===== src/rtl/rf_wr_arbiter_pkg.sv =====
// Shared definitions for the register-file write-port arbiter:
// FSM state encoding, default widths and the hard-wired zero register.
package rf_wr_arbiter_pkg;

    localparam int NBITS_DEF = 32;
    localparam int RBITS_DEF = 5;
    localparam int REG_ZERO  = 0;

    typedef enum logic [1:0] {
        ST_RUN     = 2'b00,
        ST_DRAIN   = 2'b01,
        ST_GRANT   = 2'b10,
        ST_RELEASE = 2'b11
    } arb_state_e;

endpackage


===== src/rtl/rf_wr_arbiter_fsm.sv =====
// Session controller for the register-file write-port arbiter.
// Holds the ownership state, the drain watchdog counter and the sticky
// drain-timeout flag; stall and grant are decoded from the state register.
module rf_arb_fsm
    import rf_wr_arbiter_pkg::*;
#(
    parameter int DRAIN_MAX = 16
) (
    input  logic       i_clk,
    input  logic       i_reset,
    input  logic       i_dbg_req,
    input  logic       i_pipe_empty,
    input  logic       i_wb_regwrite,
    output arb_state_e o_state,
    output logic       o_cpu_stall,
    output logic       o_dbg_gnt,
    output logic       o_drain_err
);

    // Counter only has to reach DRAIN_MAX-1.
    localparam int            CW       = (DRAIN_MAX > 1) ? $clog2(DRAIN_MAX) : 1;
    localparam logic [CW-1:0] CNT_LAST = CW'(DRAIN_MAX - 1);

    arb_state_e    state_r;
    arb_state_e    state_nxt_s;
    logic [CW-1:0] cnt_r;
    logic [CW-1:0] cnt_nxt_s;
    logic          err_r;
    logic          err_nxt_s;

    // Next-state logic: session sequencing, drain watchdog and timeout flag.
    always_comb begin
        state_nxt_s = state_r;
        cnt_nxt_s   = {CW{1'b0}};
        err_nxt_s   = err_r;
        case (state_r)
            ST_RUN: begin
                if (i_dbg_req) begin
                    state_nxt_s = ST_DRAIN;
                end else begin
                    state_nxt_s = ST_RUN;
                end
            end
            ST_DRAIN: begin
                if (!i_dbg_req) begin
                    // Debug gave up before being granted: hand back the pipe.
                    state_nxt_s = ST_RELEASE;
                end else if (i_pipe_empty && !i_wb_regwrite) begin
                    state_nxt_s = ST_GRANT;
                end else if (cnt_r == CNT_LAST) begin
                    // Pipe never drained: grant anyway and remember it.
                    state_nxt_s = ST_GRANT;
                    err_nxt_s   = 1'b1;
                end else begin
                    state_nxt_s = ST_DRAIN;
                    cnt_nxt_s   = cnt_r + CW'(1);
                end
            end
            ST_GRANT: begin
                if (!i_dbg_req) begin
                    state_nxt_s = ST_RELEASE;
                end else begin
                    state_nxt_s = ST_GRANT;
                end
            end
            ST_RELEASE: begin
                state_nxt_s = ST_RUN;
            end
            default: begin
                state_nxt_s = ST_RUN;
            end
        endcase
    end

    // State, drain counter and sticky error registers with synchronous reset.
    always_ff @(posedge i_clk) begin
        if (i_reset) begin
            state_r <= ST_RUN;
            cnt_r   <= {CW{1'b0}};
            err_r   <= 1'b0;
        end else begin
            state_r <= state_nxt_s;
            cnt_r   <= cnt_nxt_s;
            err_r   <= err_nxt_s;
        end
    end

    // Stall/grant decode: the CPU is frozen in every state except RUN.
    always_comb begin
        o_cpu_stall = 1'b0;
        o_dbg_gnt   = 1'b0;
        case (state_r)
            ST_RUN: begin
                o_cpu_stall = 1'b0;
                o_dbg_gnt   = 1'b0;
            end
            ST_DRAIN: begin
                o_cpu_stall = 1'b1;
                o_dbg_gnt   = 1'b0;
            end
            ST_GRANT: begin
                o_cpu_stall = 1'b1;
                o_dbg_gnt   = 1'b1;
            end
            ST_RELEASE: begin
                o_cpu_stall = 1'b1;
                o_dbg_gnt   = 1'b0;
            end
            default: begin
                o_cpu_stall = 1'b0;
                o_dbg_gnt   = 1'b0;
            end
        endcase
    end

    assign o_state     = state_r;
    assign o_drain_err = err_r;

endmodule


===== src/rtl/rf_wr_arbiter.sv =====
// Register-file write-port arbiter.
// Normally forwards the writeback-stage write straight to the register file;
// on a debug request it stalls the CPU, drains the pipe, lends the port to
// the debug unit and then hands it back.
// Optional build macro RF_ARB_CNT_EN adds per-source performed-write counters
// (o_wb_wr_cnt, o_dbg_wr_cnt); register 0 writes are never performed.
module rf_wr_arbiter
    import rf_wr_arbiter_pkg::*;
#(
    parameter int NBITS     = NBITS_DEF,
    parameter int RBITS     = RBITS_DEF,
    parameter int DRAIN_MAX = 16,
    parameter int CBITS     = 16
) (
    input  logic             i_clk,
    input  logic             i_reset,
    input  logic             i_wb_regwrite,
    input  logic [RBITS-1:0] i_wb_addr,
    input  logic [NBITS-1:0] i_wb_data,
    input  logic             i_pipe_empty,
    input  logic             i_dbg_req,
    input  logic             i_dbg_we,
    input  logic [RBITS-1:0] i_dbg_addr,
    input  logic [NBITS-1:0] i_dbg_data,
    output logic             o_rf_we,
    output logic [RBITS-1:0] o_rf_addr,
    output logic [NBITS-1:0] o_rf_data,
    output logic             o_cpu_stall,
    output logic             o_dbg_gnt,
    output logic             o_dbg_ack,
`ifdef RF_ARB_CNT_EN
    output logic [CBITS-1:0] o_wb_wr_cnt,
    output logic [CBITS-1:0] o_dbg_wr_cnt,
`endif
    output logic             o_drain_err
);

    localparam logic [RBITS-1:0] ZERO_ADDR = RBITS'(REG_ZERO);

    arb_state_e state_s;
    logic       wb_wr_s;
    logic       dbg_wr_s;
    logic       ack_r;

    rf_arb_fsm #(
        .DRAIN_MAX (DRAIN_MAX)
    ) u_fsm (
        .i_clk         (i_clk),
        .i_reset       (i_reset),
        .i_dbg_req     (i_dbg_req),
        .i_pipe_empty  (i_pipe_empty),
        .i_wb_regwrite (i_wb_regwrite),
        .o_state       (state_s),
        .o_cpu_stall   (o_cpu_stall),
        .o_dbg_gnt     (o_dbg_gnt),
        .o_drain_err   (o_drain_err)
    );

    // Qualify each source's write: owner state, live strobe, and never r0.
    always_comb begin
        wb_wr_s  = 1'b0;
        dbg_wr_s = 1'b0;
        if ((state_s == ST_RUN) || (state_s == ST_DRAIN)) begin
            wb_wr_s = i_wb_regwrite && (i_wb_addr != ZERO_ADDR);
        end else begin
            wb_wr_s = 1'b0;
        end
        if (state_s == ST_GRANT) begin
            // A strobe in the cycle the request drops is discarded.
            dbg_wr_s = i_dbg_req && i_dbg_we && (i_dbg_addr != ZERO_ADDR);
        end else begin
            dbg_wr_s = 1'b0;
        end
    end

    // Write-port mux: WB path by default, debug path while granted.
    always_comb begin
        o_rf_we   = 1'b0;
        o_rf_addr = i_wb_addr;
        o_rf_data = i_wb_data;
        case (state_s)
            ST_RUN, ST_DRAIN: begin
                o_rf_we = wb_wr_s;
            end
            ST_GRANT: begin
                o_rf_we   = dbg_wr_s;
                o_rf_addr = i_dbg_addr;
                o_rf_data = i_dbg_data;
            end
            ST_RELEASE: begin
                o_rf_we = 1'b0;
            end
            default: begin
                o_rf_we = 1'b0;
            end
        endcase
    end

    // Debug acknowledge: one pulse the cycle after each performed debug write.
    always_ff @(posedge i_clk) begin
        if (i_reset) begin
            ack_r <= 1'b0;
        end else begin
            ack_r <= dbg_wr_s;
        end
    end

    assign o_dbg_ack = ack_r;

`ifdef RF_ARB_CNT_EN
    logic [CBITS-1:0] wb_cnt_r;
    logic [CBITS-1:0] dbg_cnt_r;

    // Performed-write counters per source, wrapping naturally.
    always_ff @(posedge i_clk) begin
        if (i_reset) begin
            wb_cnt_r  <= {CBITS{1'b0}};
            dbg_cnt_r <= {CBITS{1'b0}};
        end else begin
            if (wb_wr_s) begin
                wb_cnt_r <= wb_cnt_r + CBITS'(1);
            end
            if (dbg_wr_s) begin
                dbg_cnt_r <= dbg_cnt_r + CBITS'(1);
            end
        end
    end

    assign o_wb_wr_cnt  = wb_cnt_r;
    assign o_dbg_wr_cnt = dbg_cnt_r;
`endif

endmodule


===== config.mk =====
export PLATFORM = ihp-sg13g2
export DESIGN_NAME = rf_wr_arbiter
export DESIGN_NICKNAME = d
export VERILOG_FILES = /design/src/rtl/rf_wr_arbiter_pkg.sv /design/src/rtl/rf_wr_arbiter_fsm.sv /design/src/rtl/rf_wr_arbiter.sv
export SDC_FILE = /design/constraint.sdc
export NUM_CORES = 1
export LEC_CHECK = 0
export CORE_AREA = 18 18 81 84
export DETAILED_ROUTE_END_ITERATION = 10
export DIE_AREA = 0 0 99 102
export DONT_BUFFER_PORTS = 1
export GPL_TIMING_DRIVEN = 0
export PLACE_DENSITY_LB_ADDON = 0.12
export SYNTH_ARGS = -nofsm -noshare
export SYNTH_HDL_FRONTEND = slang
export SYNTH_SLANG_ARGS = --single-unit

===== constraint.sdc =====
create_clock -name i_clk -period 1.5 [get_ports i_clk]
set_clock_uncertainty 0.15 [all_clocks]
set_input_delay 0.15 -clock i_clk [delete_from_list [all_inputs] [get_ports i_clk]]
set_output_delay 0.15 -clock i_clk [all_outputs]
set_load 0.01 [all_outputs]

* Word-level counts from Yosys, hierarchy flattened
Cells that the tools add are included.
** Operators by class
- $add $sub $neg :: 1
- Eq/ne operators :: 4
- Muxes and demuxes :: 13
- Bitwise gates (word level) :: 3
- Reductions and logical operators :: 14
** Operators by type and width (number)
- $mux W32 :: 1
- $reduce_bool A5 Y1 :: 2
- $pmux W2 S4 :: 1
- $mux W2 :: 3
- $reduce_or A3 Y1 :: 2
- $mux W5 :: 1
- $reduce_or A5 Y1 :: 1
- $add A4 B1 Y4 const B :: 1
- $eq A2 B2 Y1 const B :: 2
- $eq A4 B4 Y1 const B :: 1
- $logic_and A1 B1 Y1 :: 4
- $mux W1 :: 4
- $pmux W1 S2 :: 2
- $reduce_and A4 Y1 :: 1
- $not A1 Y1 :: 3
- $pmux W1 S3 :: 1
- $eq A2 B1 Y1 const B :: 1
- $logic_not A2 Y1 :: 1
- $reduce_or A2 Y1 :: 1
- $logic_not A1 Y1 :: 1
- $logic_or A1 B1 Y1 :: 1
** Storage, ports and cells
- Bits in registers :: 8
- Input port bits :: 80
- Output and inout port bits :: 42
- Logic and storage cells :: 39

* Logic depth before layout (Yosys ltp)
Gate-level depths: netlist (run 1).
- Word-level depth :: 5
- Mapped depth :: 4
- Gate-level depth less buffers :: 4

* Cells and area by module
Synthesis (run 1) repeated with hierarchy kept, for this count alone.
** Second synthesis, totals
- Cell total of the unflattened synthesis :: 89
- Area, all modules :: 1576.7 µm²
** By module, submodules not included
- rf_wr_arbiter :: times used 1, cells an instance 53, area an instance 958.0 µm², seq. area each 49.0 µm²
- rf_arb_fsm :: times used 1, cells an instance 36, area an instance 618.7 µm², seq. area each 342.9 µm²

* Least setup slack after synthesis (run 1)
Ideal clock, no wire load.
- Path kind :: reg2out
- Start point :: register u_fsm.state_r[0], in the netlist u_fsm.o_state[0]
- End point :: output port o_rf_data[22]
- Arrival :: 671 ps
- Data required time :: 1200 ps
- Path slack :: 529 ps
- Cell stages (with the launch flop) :: 5
- Path buffers :: 2
- Path through :: dfrbpq_1 > nand2b_2 > buf_8 > buf_8 > mux2_1
** Between the ends
- Cells in the longest elaborated chain, start to end :: 2
** Ends and longest elaborated chain
- start, declared :: RTL line rf_wr_arbiter_fsm.sv:24 : arb_state_e state_r;
- start signal, assigned :: RTL line rf_wr_arbiter_fsm.sv:82 : state_r <= state_nxt_s;
- $eq A2 B2 Y1 :: RTL line rf_wr_arbiter.sv:81 : case (state_s)
- $mux W32 :: RTL line rf_wr_arbiter.sv:81
- end, declared :: RTL line rf_wr_arbiter.sv:27 : output logic [NBITS-1:0] o_rf_data,
No other way between the ends.

* Worst setup path after layout (run 1)
- Start point :: register u_fsm.state_r[0], in the netlist u_fsm.o_state[0]
- End point :: register u_fsm.state_r[1], in the netlist u_fsm.o_state[1]
** Between the ends
- Cells in the longest elaborated chain, start to end :: 2
- Elaborated cells on any way between the ends :: 5
- Those cells by class :: 3 x eq/ne; 1 x mux; 1 x reduce/logical
** Ends and longest elaborated chain
- $eq A2 B2 Y1, or another cell as far along :: RTL line rf_wr_arbiter_fsm.sv:36 : case (state_r)
- $pmux W2 S4 * :: RTL line rf_wr_arbiter_fsm.sv:36
Mark *: on every way between the ends. The rest lies on a longest branch, timed or not.
A chain may end at the register's enable or synchronous reset.

==> results of run 1 <==
## per-layer routing
metal / GRT usage [%] / up-vias / share of wire, %
Metal1: - / 345 / -
Metal2: 14.9 / 304 / 49
Metal3: 10.6 / 14 / 49
Metal4: 0 / 0 / 1.5
Metal5: 0 / - / 0
## synthesized netlist by cell type
| cell type | instances |
|---|---|
| xor2_1 | 2 |
| tiehi | 1 |
| a21oi_1 | 1 |
| buf_4 | 2 |
| nand4_1 | 2 |
| or2_1 | 1 |
| buf_8 | 2 |
| nor2_1 | 5 |
| nand3_1 | 2 |
| inv_1 | 3 |
| and3_1 | 1 |
| nand2b_2 | 1 |
| o21ai_1 | 4 |
| mux2_1 | 37 |
| nand2_1 | 3 |
| nor3_1 | 1 |
| or4_1 | 1 |
| nor4_1 | 2 |
| a221oi_1 | 1 |
| dfrbpq_1 | 8 |
| nand2b_1 | 2 |
| xnor2_1 | 1 |
| nor2b_1 | 3 |
## repair_timing
| item | in CTS | in global routing |
|---|---|---|
| gates resized for setup | 3 | 3 |
| setup endpoints to repair | 8 | 9 |
| setup buffers | 0 | 0 |
| hold endpoints to repair | 4 | 0 |
| hold buffers | 4 | 0 |
## through the flow
stage	hold WS [ns]	setup TNS, ns	utilization [%]
after global placement	0.0605	0	38.5
after detailed placement	0.0598	-0.220	39.0
after CTS	0.00210	0	41.4
after floorplan	0.0558	0	-
final	0.00655	0	41.9
after global routing	0.0168	0	41.9
## registers in the layout, summed over array words and instances, names as in the netlist
register and flops:
o_dbg_ack 1, u_fsm.cnt_r 4, u_fsm.o_drain_err 1, u_fsm.o_state 2
## cell families (layout without fill, tap and decap cells)
kind of cell,count (synthesis),after routing
other,1,8
muxes,37,37
xor gates and xnor gates,3,3
and+or+nand+nor,24,24
DFF,8,8
AOI/OAI and AO/OA,6,6
buffers and inverters,7,18
## final timing paths
check / from / to / slack, ns / cells past startpoint
max: u_fsm.o_state[0] / u_fsm.o_state[1] / 0.05 / 6
min reg2reg: u_fsm.o_drain_err / u_fsm.o_drain_err / 0.17 / 2
min: i_dbg_req / u_fsm.cnt_r[0] / 0.007 / 2
max reg2reg: u_fsm.o_state[0] / u_fsm.o_state[1] / 0.05 / 6
## report_power, final
group / total [µW] / internal, µW / switching (µW)
logic: 158 / 84.5 / 73.2
registers: 302 / 296 / 5.66
clock network: 83.0 / 39.5 / 43.4
## final cells by class
class                      count  area [µm²]
fill                         253        2330
sequential                     8         396
multi-input combinational     70        1000
clock buffer                   3        27.2
timing repair buffer           8         109
inverter                       3        16.3
buffer                         4        76.2
tie                            8        58.1
==> impl_metrics.env, run 1 <==
export IMPL_status="finished clean"
export IMPL_slew_headroom_pct=89.7
export IMPL_detail_route_antenna_nets=0
export IMPL_yosys_warnings=1
export IMPL_cp_max_fo=8
export IMPL_die_area_um2=10100
export IMPL_clk_latency_ns=0.15
export IMPL_grt_pass1_wl_um=6640
export IMPL_syn_area_per_cell_um2=17.3
export IMPL_wl_um=4770
export IMPL_yosys_register_bits=8
export IMPL_fin_nets=186
export IMPL_final_common_cell="mux2_1"
export IMPL_synth_compound_area_share_pct=4.01
export IMPL_cap_viol_max_count=0
export IMPL_grt_usage_pct=6.26
export IMPL_numPortBuffers=0
export IMPL_clkTransAtPathRegs_ns=0.05
export IMPL_finalMaxSlewViolations=0
export IMPL_drive_above_1_share_pct=11.5
export IMPL_synthXorXnorAreaFrac_pct=2.92
export IMPL_drc_errors=0
export IMPL_cpMostUsedCell="buf_8"
export IMPL_path_buf_inv=4
export IMPL_rsz0062_at_grt="no"
export IMPL_post_synth_and_or_nand_nor_area_fraction_pct=15.1
export IMPL_antenna_found_initial=0
export IMPL_antenna_cells=0
export IMPL_fp_row_count=17
export IMPL_die_w_um=99
export IMPL_muxShareOfSynthArea_pct=45.0
export IMPL_setup_viol=0
export IMPL_p_leak_uw=0.154
export IMPL_fin_area_um2=1680
export IMPL_cts_tree="built"
export IMPL_vdd_drop_max_mv=0.736
export IMPL_grt_pass1_vias=735
export IMPL_placed_area_um2=1560
export IMPL_layout_common_cells="mux2_1 (37), tiehi (8), dfrbpq_1 (6), nor2_1 (5)"
export IMPL_numCtsBuffers=3
export IMPL_path_cells="nand2b_2 > buf_8 > buf_4 > buf_8 > a221oi_1 > dlygate4sd3_1"
export IMPL_die_h_um=102
export IMPL_p_total_uw=543
export IMPL_clock_fmax_ghz=0.690
export IMPL_worstPathRequired_ns=1.39
export IMPL_cp_end_kind="flip-flop"
export IMPL_gp_congestion=0.676
export IMPL_synth_comb_area_leader="multiplexers"
export IMPL_route_metal4_wl_um=72
export IMPL_dpl_hpwl_um=4280
export IMPL_grt_overflow=0
export IMPL_netlist_area_leader_share_pct=45.0
export IMPL_netlist_area_um2=1490
export IMPL_dpl_cell_count=96
export IMPL_setup_slack_ns=0.0508
export IMPL_hp_class="in2reg"
export IMPL_viasPerCell=6.38
export IMPL_crit_type="reg2reg"
export IMPL_drt_pass1_iterations=4
export IMPL_finalCriticalPeriod_ns=1.45
export IMPL_synth_cell_types=23
export IMPL_clkSinkCount=8
export IMPL_place_ws_ns=-0.0292
export IMPL_cp_data_arrival_time_ns=1.33
export IMPL_power_per_cell_area_nw_per_um2=323
export IMPL_htreeDepth=1
export IMPL_syn_inst=86
export IMPL_path_delay_family="buffers and inverters"
export IMPL_stdcell_count=104
export IMPL_slowest_stage="dlygate4sd3_1"
export IMPL_yosysTopAreaCell="mux2_1"
export IMPL_hold_viol_final=0
export IMPL_seq_area_frac_synth_pct=26.3
export IMPL_core_area_um2=4010
export IMPL_fin_crit_sh_pct=96.6
export IMPL_area_delta_synth_final_pct=12.8
export IMPL_start_util_pct=37.2
export IMPL_drv_fanout=0
export IMPL_yosys_top_cells_area="mux2_1 (45%), dfrbpq_1 (26%), buf_8 (3.2%), nor2_1 (2.4%), o21ai_1 (2.4%)"
export IMPL_start_kind="flip-flop"
export IMPL_max_stage_delay_ns=0.40
export IMPL_drt_iter0_drc=29
export IMPL_worstMarginPinSlew_ns=0.259
export IMPL_metal2_length_um=2360
export IMPL_grt_max_degree=11
export IMPL_cts_root_buf="buf_2"
export IMPL_wire_per_inst_um=45.8
export IMPL_vias=663
export IMPL_tap_cells=0
export IMPL_clock_path_buffers=2
export IMPL_metal3_length_um=2330
export IMPL_io_pins=122
(Power assumes the default switching activity.)
==> inputs of run 2 (changes only) <==
Settings changed: ABC_AREA set to 1.
==> impl_metrics.env, run 2 <==
export IMPL_slew_headroom_pct=91.7
export IMPL_placed_area_um2=1620
export IMPL_p_int_uw=423
export IMPL_yosys_top_cells_count="mux2_1 (34), nor2_1 (9), dfrbpq_1 (8)"
export IMPL_yosys_top_cells_area="mux2_1 (39%), dfrbpq_1 (25%), buf_8 (7.5%), nor2_1 (4.2%), nand2_1 (3.2%)"
export IMPL_clkSinkCount=8
export IMPL_gp_congestion=0.517
export IMPL_postCtsSetupRepairBufs=0
export IMPL_start_util_pct=39.0
export IMPL_p_comb_share_pct=31.1
export IMPL_path_cells="inv_4 > nor2_2 > buf_8 > buf_8 > buf_1 > mux2_1"
export IMPL_finalMaxSlewViolations=0
export IMPL_cts_root_buf="buf_2"
export IMPL_detail_route_antenna_nets=0
export IMPL_grt_pass1_wl_um=6000
export IMPL_hold_ws_ns=0.0151
export IMPL_yosys_register_bits=8
export IMPL_rsz0062_at_grt="no"
export IMPL_regMostFlops="u_fsm.cnt_r"
export IMPL_hold_viol_final=0
export IMPL_clock_fmax_ghz=0.739
export IMPL_vias=669
export IMPL_ff2ff_setup_slack_ns=0.59
export IMPL_ys_flop_type="dfrbpq_1"
export IMPL_r2r_cells=7
export IMPL_clkTransAtPathRegs_ns=0.04
export IMPL_area_delta_synth_final_pct=9.97
export IMPL_cp_max_fo=8
export IMPL_yosysTopAreaCell="mux2_1"
export IMPL_power_per_cell_area_nw_per_um2=320
export IMPL_slowest_stage="mux2_1"
export IMPL_p_sw_share_pct=23.3
export IMPL_path_buf_inv=4
export IMPL_p_leak_uw=0.152
export IMPL_fin_nets=196
export IMPL_drive_above_1_share_pct=15.8
export IMPL_grt_max_degree=11
export IMPL_tap_cells=0
export IMPL_min_delay_path_depth=3
export IMPL_htreeDepth=1
export IMPL_pwr_share_clk_pct=14.8
export IMPL_yosys_warnings=1
export IMPL_cp_data_arrival_time_ns=1.05
export IMPL_start_kind="flip-flop"
export IMPL_drt_iter0_drc=19
export IMPL_drc_errors=0
export IMPL_fp_row_count=17
export IMPL_status="finished clean"
export IMPL_clk_latency_ns=0.15
export IMPL_hp_class="in2reg"
export IMPL_fin_area_um2=1720
export IMPL_fill_cells=253
export IMPL_viasPerCell=5.87
export IMPL_final_common_cell="mux2_1"
export IMPL_setup_slack_ns=0.147
export IMPL_grt_usage_pct=5.51
export IMPL_worstPathRequired_ns=1.20
export IMPL_grt_pass1_vias=685
export IMPL_layout_common_cells="mux2_1 (34), nor2_1 (9), dfrbpq_1 (8), tiehi (8), nand2_1 (7)"
export IMPL_switching_power_uw=129
export IMPL_seq_area_frac_synth_pct=25.0
export IMPL_fin_crit_sh_pct=90.2
export IMPL_place_ws_ns=0.357
export IMPL_wl_um=4480
export IMPL_dpl_hpwl_um=4110
export IMPL_synth_cell_types=22
export IMPL_numCtsBuffers=3
export IMPL_clock_path_buffers=2
export IMPL_drt_pass1_iterations=4
export IMPL_largest_register_ffs=4
export IMPL_cp_end_kind="output pin"
export IMPL_worstMarginPinSlew_ns=0.208
export IMPL_hp_start="i_dbg_req"
export IMPL_utilization_pct=42.9
export IMPL_cts_tree="built"
export IMPL_wire_per_inst_um=39.3
export IMPL_finalCriticalPeriod_ns=1.35
export IMPL_core_area_um2=4010
export IMPL_max_stage_delay_ns=0.25
export IMPL_finalSetupTns_ns=0
export IMPL_die_area_um2=10100
export IMPL_hold_path_endpoint="u_fsm.o_state[0]"
export IMPL_crit_type="reg2out"
export IMPL_grt_overflow=0
export IMPL_path_delay_family="buffers and inverters"
export IMPL_netlist_area_um2=1570
export IMPL_vdd_drop_max_mv=2.09
export IMPL_cpMostUsedCell="buf_8"
export IMPL_drv_fanout=0
export IMPL_synth_most_common_cell="mux2_1"
export IMPL_die_h_um=102
export IMPL_rr_startpoint="u_fsm.cnt_r[0]"
export IMPL_antenna_found_initial=0
export IMPL_numPortBuffers=0
export IMPL_die_w_um=99
export IMPL_syn_inst=97
export IMPL_antenna_cells=0
export IMPL_seqPwrFrac_pct=54.1
export IMPL_io_pins=122
export IMPL_cap_viol_max_count=0
export IMPL_setup_viol=0
export IMPL_netlist_area_leader_share_pct=39.4
export IMPL_worstReg2RegEnd="u_fsm.o_state[0]"
export IMPL_syn_area_per_cell_um2=16.1
## run 2: power groups by stage
| stage | logic [µW] | clock network, µW | registers, µW |
|---|---|---|---|
| 2_1_floorplan | 143 | 0 | 302 |
| 3_3_place_gp | 163 | 0 | 302 |
| 3_5_place_dp | 165 | 0 | 302 |
| 4_1_cts | 171 | 86.4 | 298 |
| 5_1_grt | 184 | 97.6 | 298 |
| 6_report | 171 | 81.6 | 298 |
## run 2: through the flow
step                      power, µW  std cells
final                           551        114
after floorplan                 445        104
after CTS                       555        111
after global routing            579        114
after detailed placement        467        105
after global placement          466        104
## run 2: what timing repair did
action / CTS / global route
gates resized for setup: 0 / 0
hold endpoints to repair: 4 / 0
hold buffers: 3 / 0
## run 2: kinds of logic after synthesis
| family | synth area share [%] |
|---|---|
| simple gates | 20.6 |
| buf+inv | 10.4 |
| compound gates | 4.06 |
| other cells | 0.463 |
| flops | 25.0 |
| mux | 39.4 |
## run 2: metal layers
metal	routed length, µm	GRT usage [%]	vias to the layer above
Metal1	-	-	364
Metal2	2310	13.6	303
Metal3	2170	8.84	2
Metal4	3	0	0
Metal5	0	0	-
## run 2: cell type report
class / instances / area, µm² / share of cell area (%)
Multi-Input combinational cell: 76 / 1000 / 58.3
Sequential cell: 8 / 392 / 22.8
Buffer: 5 / 118 / 6.85
Timing Repair Buffer: 7 / 78.0 / 4.53
Tie cell: 8 / 58.1 / 3.37
Inverter: 7 / 45.4 / 2.63
Clock buffer: 3 / 27.2 / 1.58
## run 2: how the worst max path moves through the flow
stage                startpoint             to  slack [ns]  depth (start not counted)
2_1_floorplan  u_fsm.o_state[1]   o_rf_addr[3]        0.58                          5
3_3_place_gp   u_fsm.o_state[1]   o_rf_data[9]        0.53                          5
3_5_place_dp   u_fsm.o_state[1]  o_rf_data[30]        0.36                          6
4_1_cts        u_fsm.o_state[1]  o_rf_data[30]        0.18                          6
5_1_grt        u_fsm.o_state[1]  o_rf_data[22]        0.07                          6
6_report       u_fsm.o_state[1]   o_rf_data[9]        0.15                          6
## run 2: tightest hold or removal path, cell delays in order
cell	delay, ns
nand2_1	0.04
nand2_1	0.04
a21oi_1	0.05
==> inputs of run 3 (changes only) <==
Settings changed: HOLD_SLACK_MARGIN set to 0.15.
==> impl_metrics.env, run 3 (synthesis gave the netlist of run 2 again) <==
export IMPL_worstMarginPinSlew_ns=0.208
export IMPL_grt_metal2_usage_pct=14.4
export IMPL_p_leak_uw=0.149
export IMPL_die_h_um=102
export IMPL_rsz0062_at_grt="no"
export IMPL_area_delta_synth_final_pct=14.1
export IMPL_hp_class="reg2reg"
export IMPL_path_buf_inv=4
export IMPL_finalMaxSlewViolations=0
export IMPL_layout_common_cells="mux2_1 (34), nor2_1 (9), dfrbpq_1 (8), tiehi (8)"
export IMPL_cap_viol_max_count=0
export IMPL_drt_pass1_iterations=4
export IMPL_hold_viol_final=0
export IMPL_busiest_layer="Metal2"
export IMPL_htreeDepth=1
export IMPL_slew_headroom_pct=91.7
export IMPL_fin_nets=200
export IMPL_die_area_um2=10100
export IMPL_drc_errors=0
export IMPL_cts_tree="built"
export IMPL_drt_iter0_drc=28
export IMPL_cp_data_arrival_time_ns=1.06
export IMPL_utilization_pct=44.6
export IMPL_gp_congestion=0.517
export IMPL_dpl_hpwl_um=4110
export IMPL_vdd_drop_max_mv=2.10
export IMPL_wire_per_inst_um=39.1
export IMPL_finalCriticalPeriod_ns=1.36
export IMPL_seqPwrFrac_pct=53.1
export IMPL_slowest_stage="mux2_1"
export IMPL_detail_route_antenna_nets=0
export IMPL_drv_fanout=0
export IMPL_path_delay_family="buffers and inverters"
export IMPL_power_per_cell_area_nw_per_um2=314
export IMPL_viasPerCell=5.92
export IMPL_largest_register_ffs=4
export IMPL_cts_root_buf="buf_2"
export IMPL_ctsHoldBuffers=7
export IMPL_switching_power_uw=132
export IMPL_postCtsSetupRepairBufs=0
export IMPL_fp_row_count=17
export IMPL_setup_slack_ns=0.141
export IMPL_clkTransAtPathRegs_ns=0.05
export IMPL_p_sw_share_pct=23.6
export IMPL_cp_end_kind="output pin"
export IMPL_status="finished clean"
export IMPL_setup_viol=0
export IMPL_numPortBuffers=0
export IMPL_grt_max_degree=11
export IMPL_clock_fmax_ghz=0.736
export IMPL_pwr_share_clk_pct=14.9
export IMPL_clkSinkCount=8
export IMPL_placed_area_um2=1620
export IMPL_cpMostUsedCell="buf_8"
export IMPL_metal4_usage_pct=0
export IMPL_clock_path_buffers=2
export IMPL_grt_usage_pct=5.66
export IMPL_grt_pass1_vias=689
export IMPL_cp_max_fo=8
export IMPL_core_area_um2=4010
export IMPL_start_kind="flip-flop"
export IMPL_start_util_pct=39.0
export IMPL_antenna_cells=0
export IMPL_fin_crit_sh_pct=90.6
export IMPL_regMostFlops="u_fsm.cnt_r"
export IMPL_tap_cells=0
export IMPL_fin_area_um2=1790
export IMPL_place_ws_ns=0.357
export IMPL_clk_latency_ns=0.15
export IMPL_vias=698
export IMPL_drive_above_1_share_pct=15.3
export IMPL_path_cells="inv_4 > nor2_2 > buf_8 > buf_8 > buf_1 > mux2_1"
export IMPL_final_common_cell="mux2_1"
export IMPL_max_stage_delay_ns=0.25
export IMPL_grt_pass1_wl_um=6140
export IMPL_p_comb_share_pct=31.9
export IMPL_numCtsBuffers=3
export IMPL_io_pins=122
export IMPL_worstPathRequired_ns=1.20
export IMPL_finalSetupTns_ns=0
export IMPL_crit_type="reg2out"
export IMPL_die_w_um=99
export IMPL_cts_resized=0
export IMPL_grtUsagemetal3_pct=8.81
export IMPL_p_int_uw=429
export IMPL_ff2ff_setup_slack_ns=0.22
export IMPL_wl_um=4610
export IMPL_antenna_found_initial=0
export IMPL_grt_overflow=0
==> run 3: cell count changes in the layout (fill, tap and decap cells not counted), sizes merged <==
cell         delta
dlygate4sd3     +4
==> run 3: metal layers <==
layer   wire length [µm]  part of all wire, %
Metal3              2170                   47
Metal4                70                  1.5
Metal5                 0                    0
Metal2              2360                   51
==> run 3: tightest hold or removal path, cell delays in order (launching register included) <==
cell      delay [ns]
dfrbpq_1        0.19
nor2_1          0.07
nor2_1          0.04
==> run 3: cell type report <==
type | count | area (µm²)
plain buffers | 5 | 118
clock buffers | 3 | 27.2
fillers | 249 | 2220
inverters | 7 | 45.4
multi-input cells | 76 | 1000
flip-flops and latches | 8 | 392
tie cells | 8 | 58.1
repair buffers | 11 | 143
==> run 3: path summary, 6_finish.rpt <==
check,from,endpoint,cells past startpoint
hold / removal,u_fsm.cnt_r[3],u_fsm.cnt_r[3],2
hold reg to reg,u_fsm.cnt_r[3],u_fsm.cnt_r[3],2
setup / recovery,u_fsm.o_state[1],o_rf_data[9],6
setup reg to reg,u_fsm.o_state[1],o_dbg_ack,6
==> run 3: power by group through the flow <==
| stage | combinational [µW] | sequential, µW | clock (µW) |
|---|---|---|---|
| finish | 179 | 298 | 83.9 |
| global route | 192 | 297 | 99.5 |
| CTS | 178 | 298 | 86.4 |
| detailed placement | 165 | 302 | 0 |
| global placement | 163 | 302 | 0 |
| floorplan | 143 | 302 | 0 |
==> run 3: stage by stage <==
stage,std cells,total power (µW),hold slack (ns)
2_1_floorplan,104,445,0.0527
3_3_place_gp,104,466,0.0590
3_5_place_dp,105,467,0.0571
4_1_cts,115,562,0.173
5_1_grt,118,589,0.201
6_report,118,561,0.177
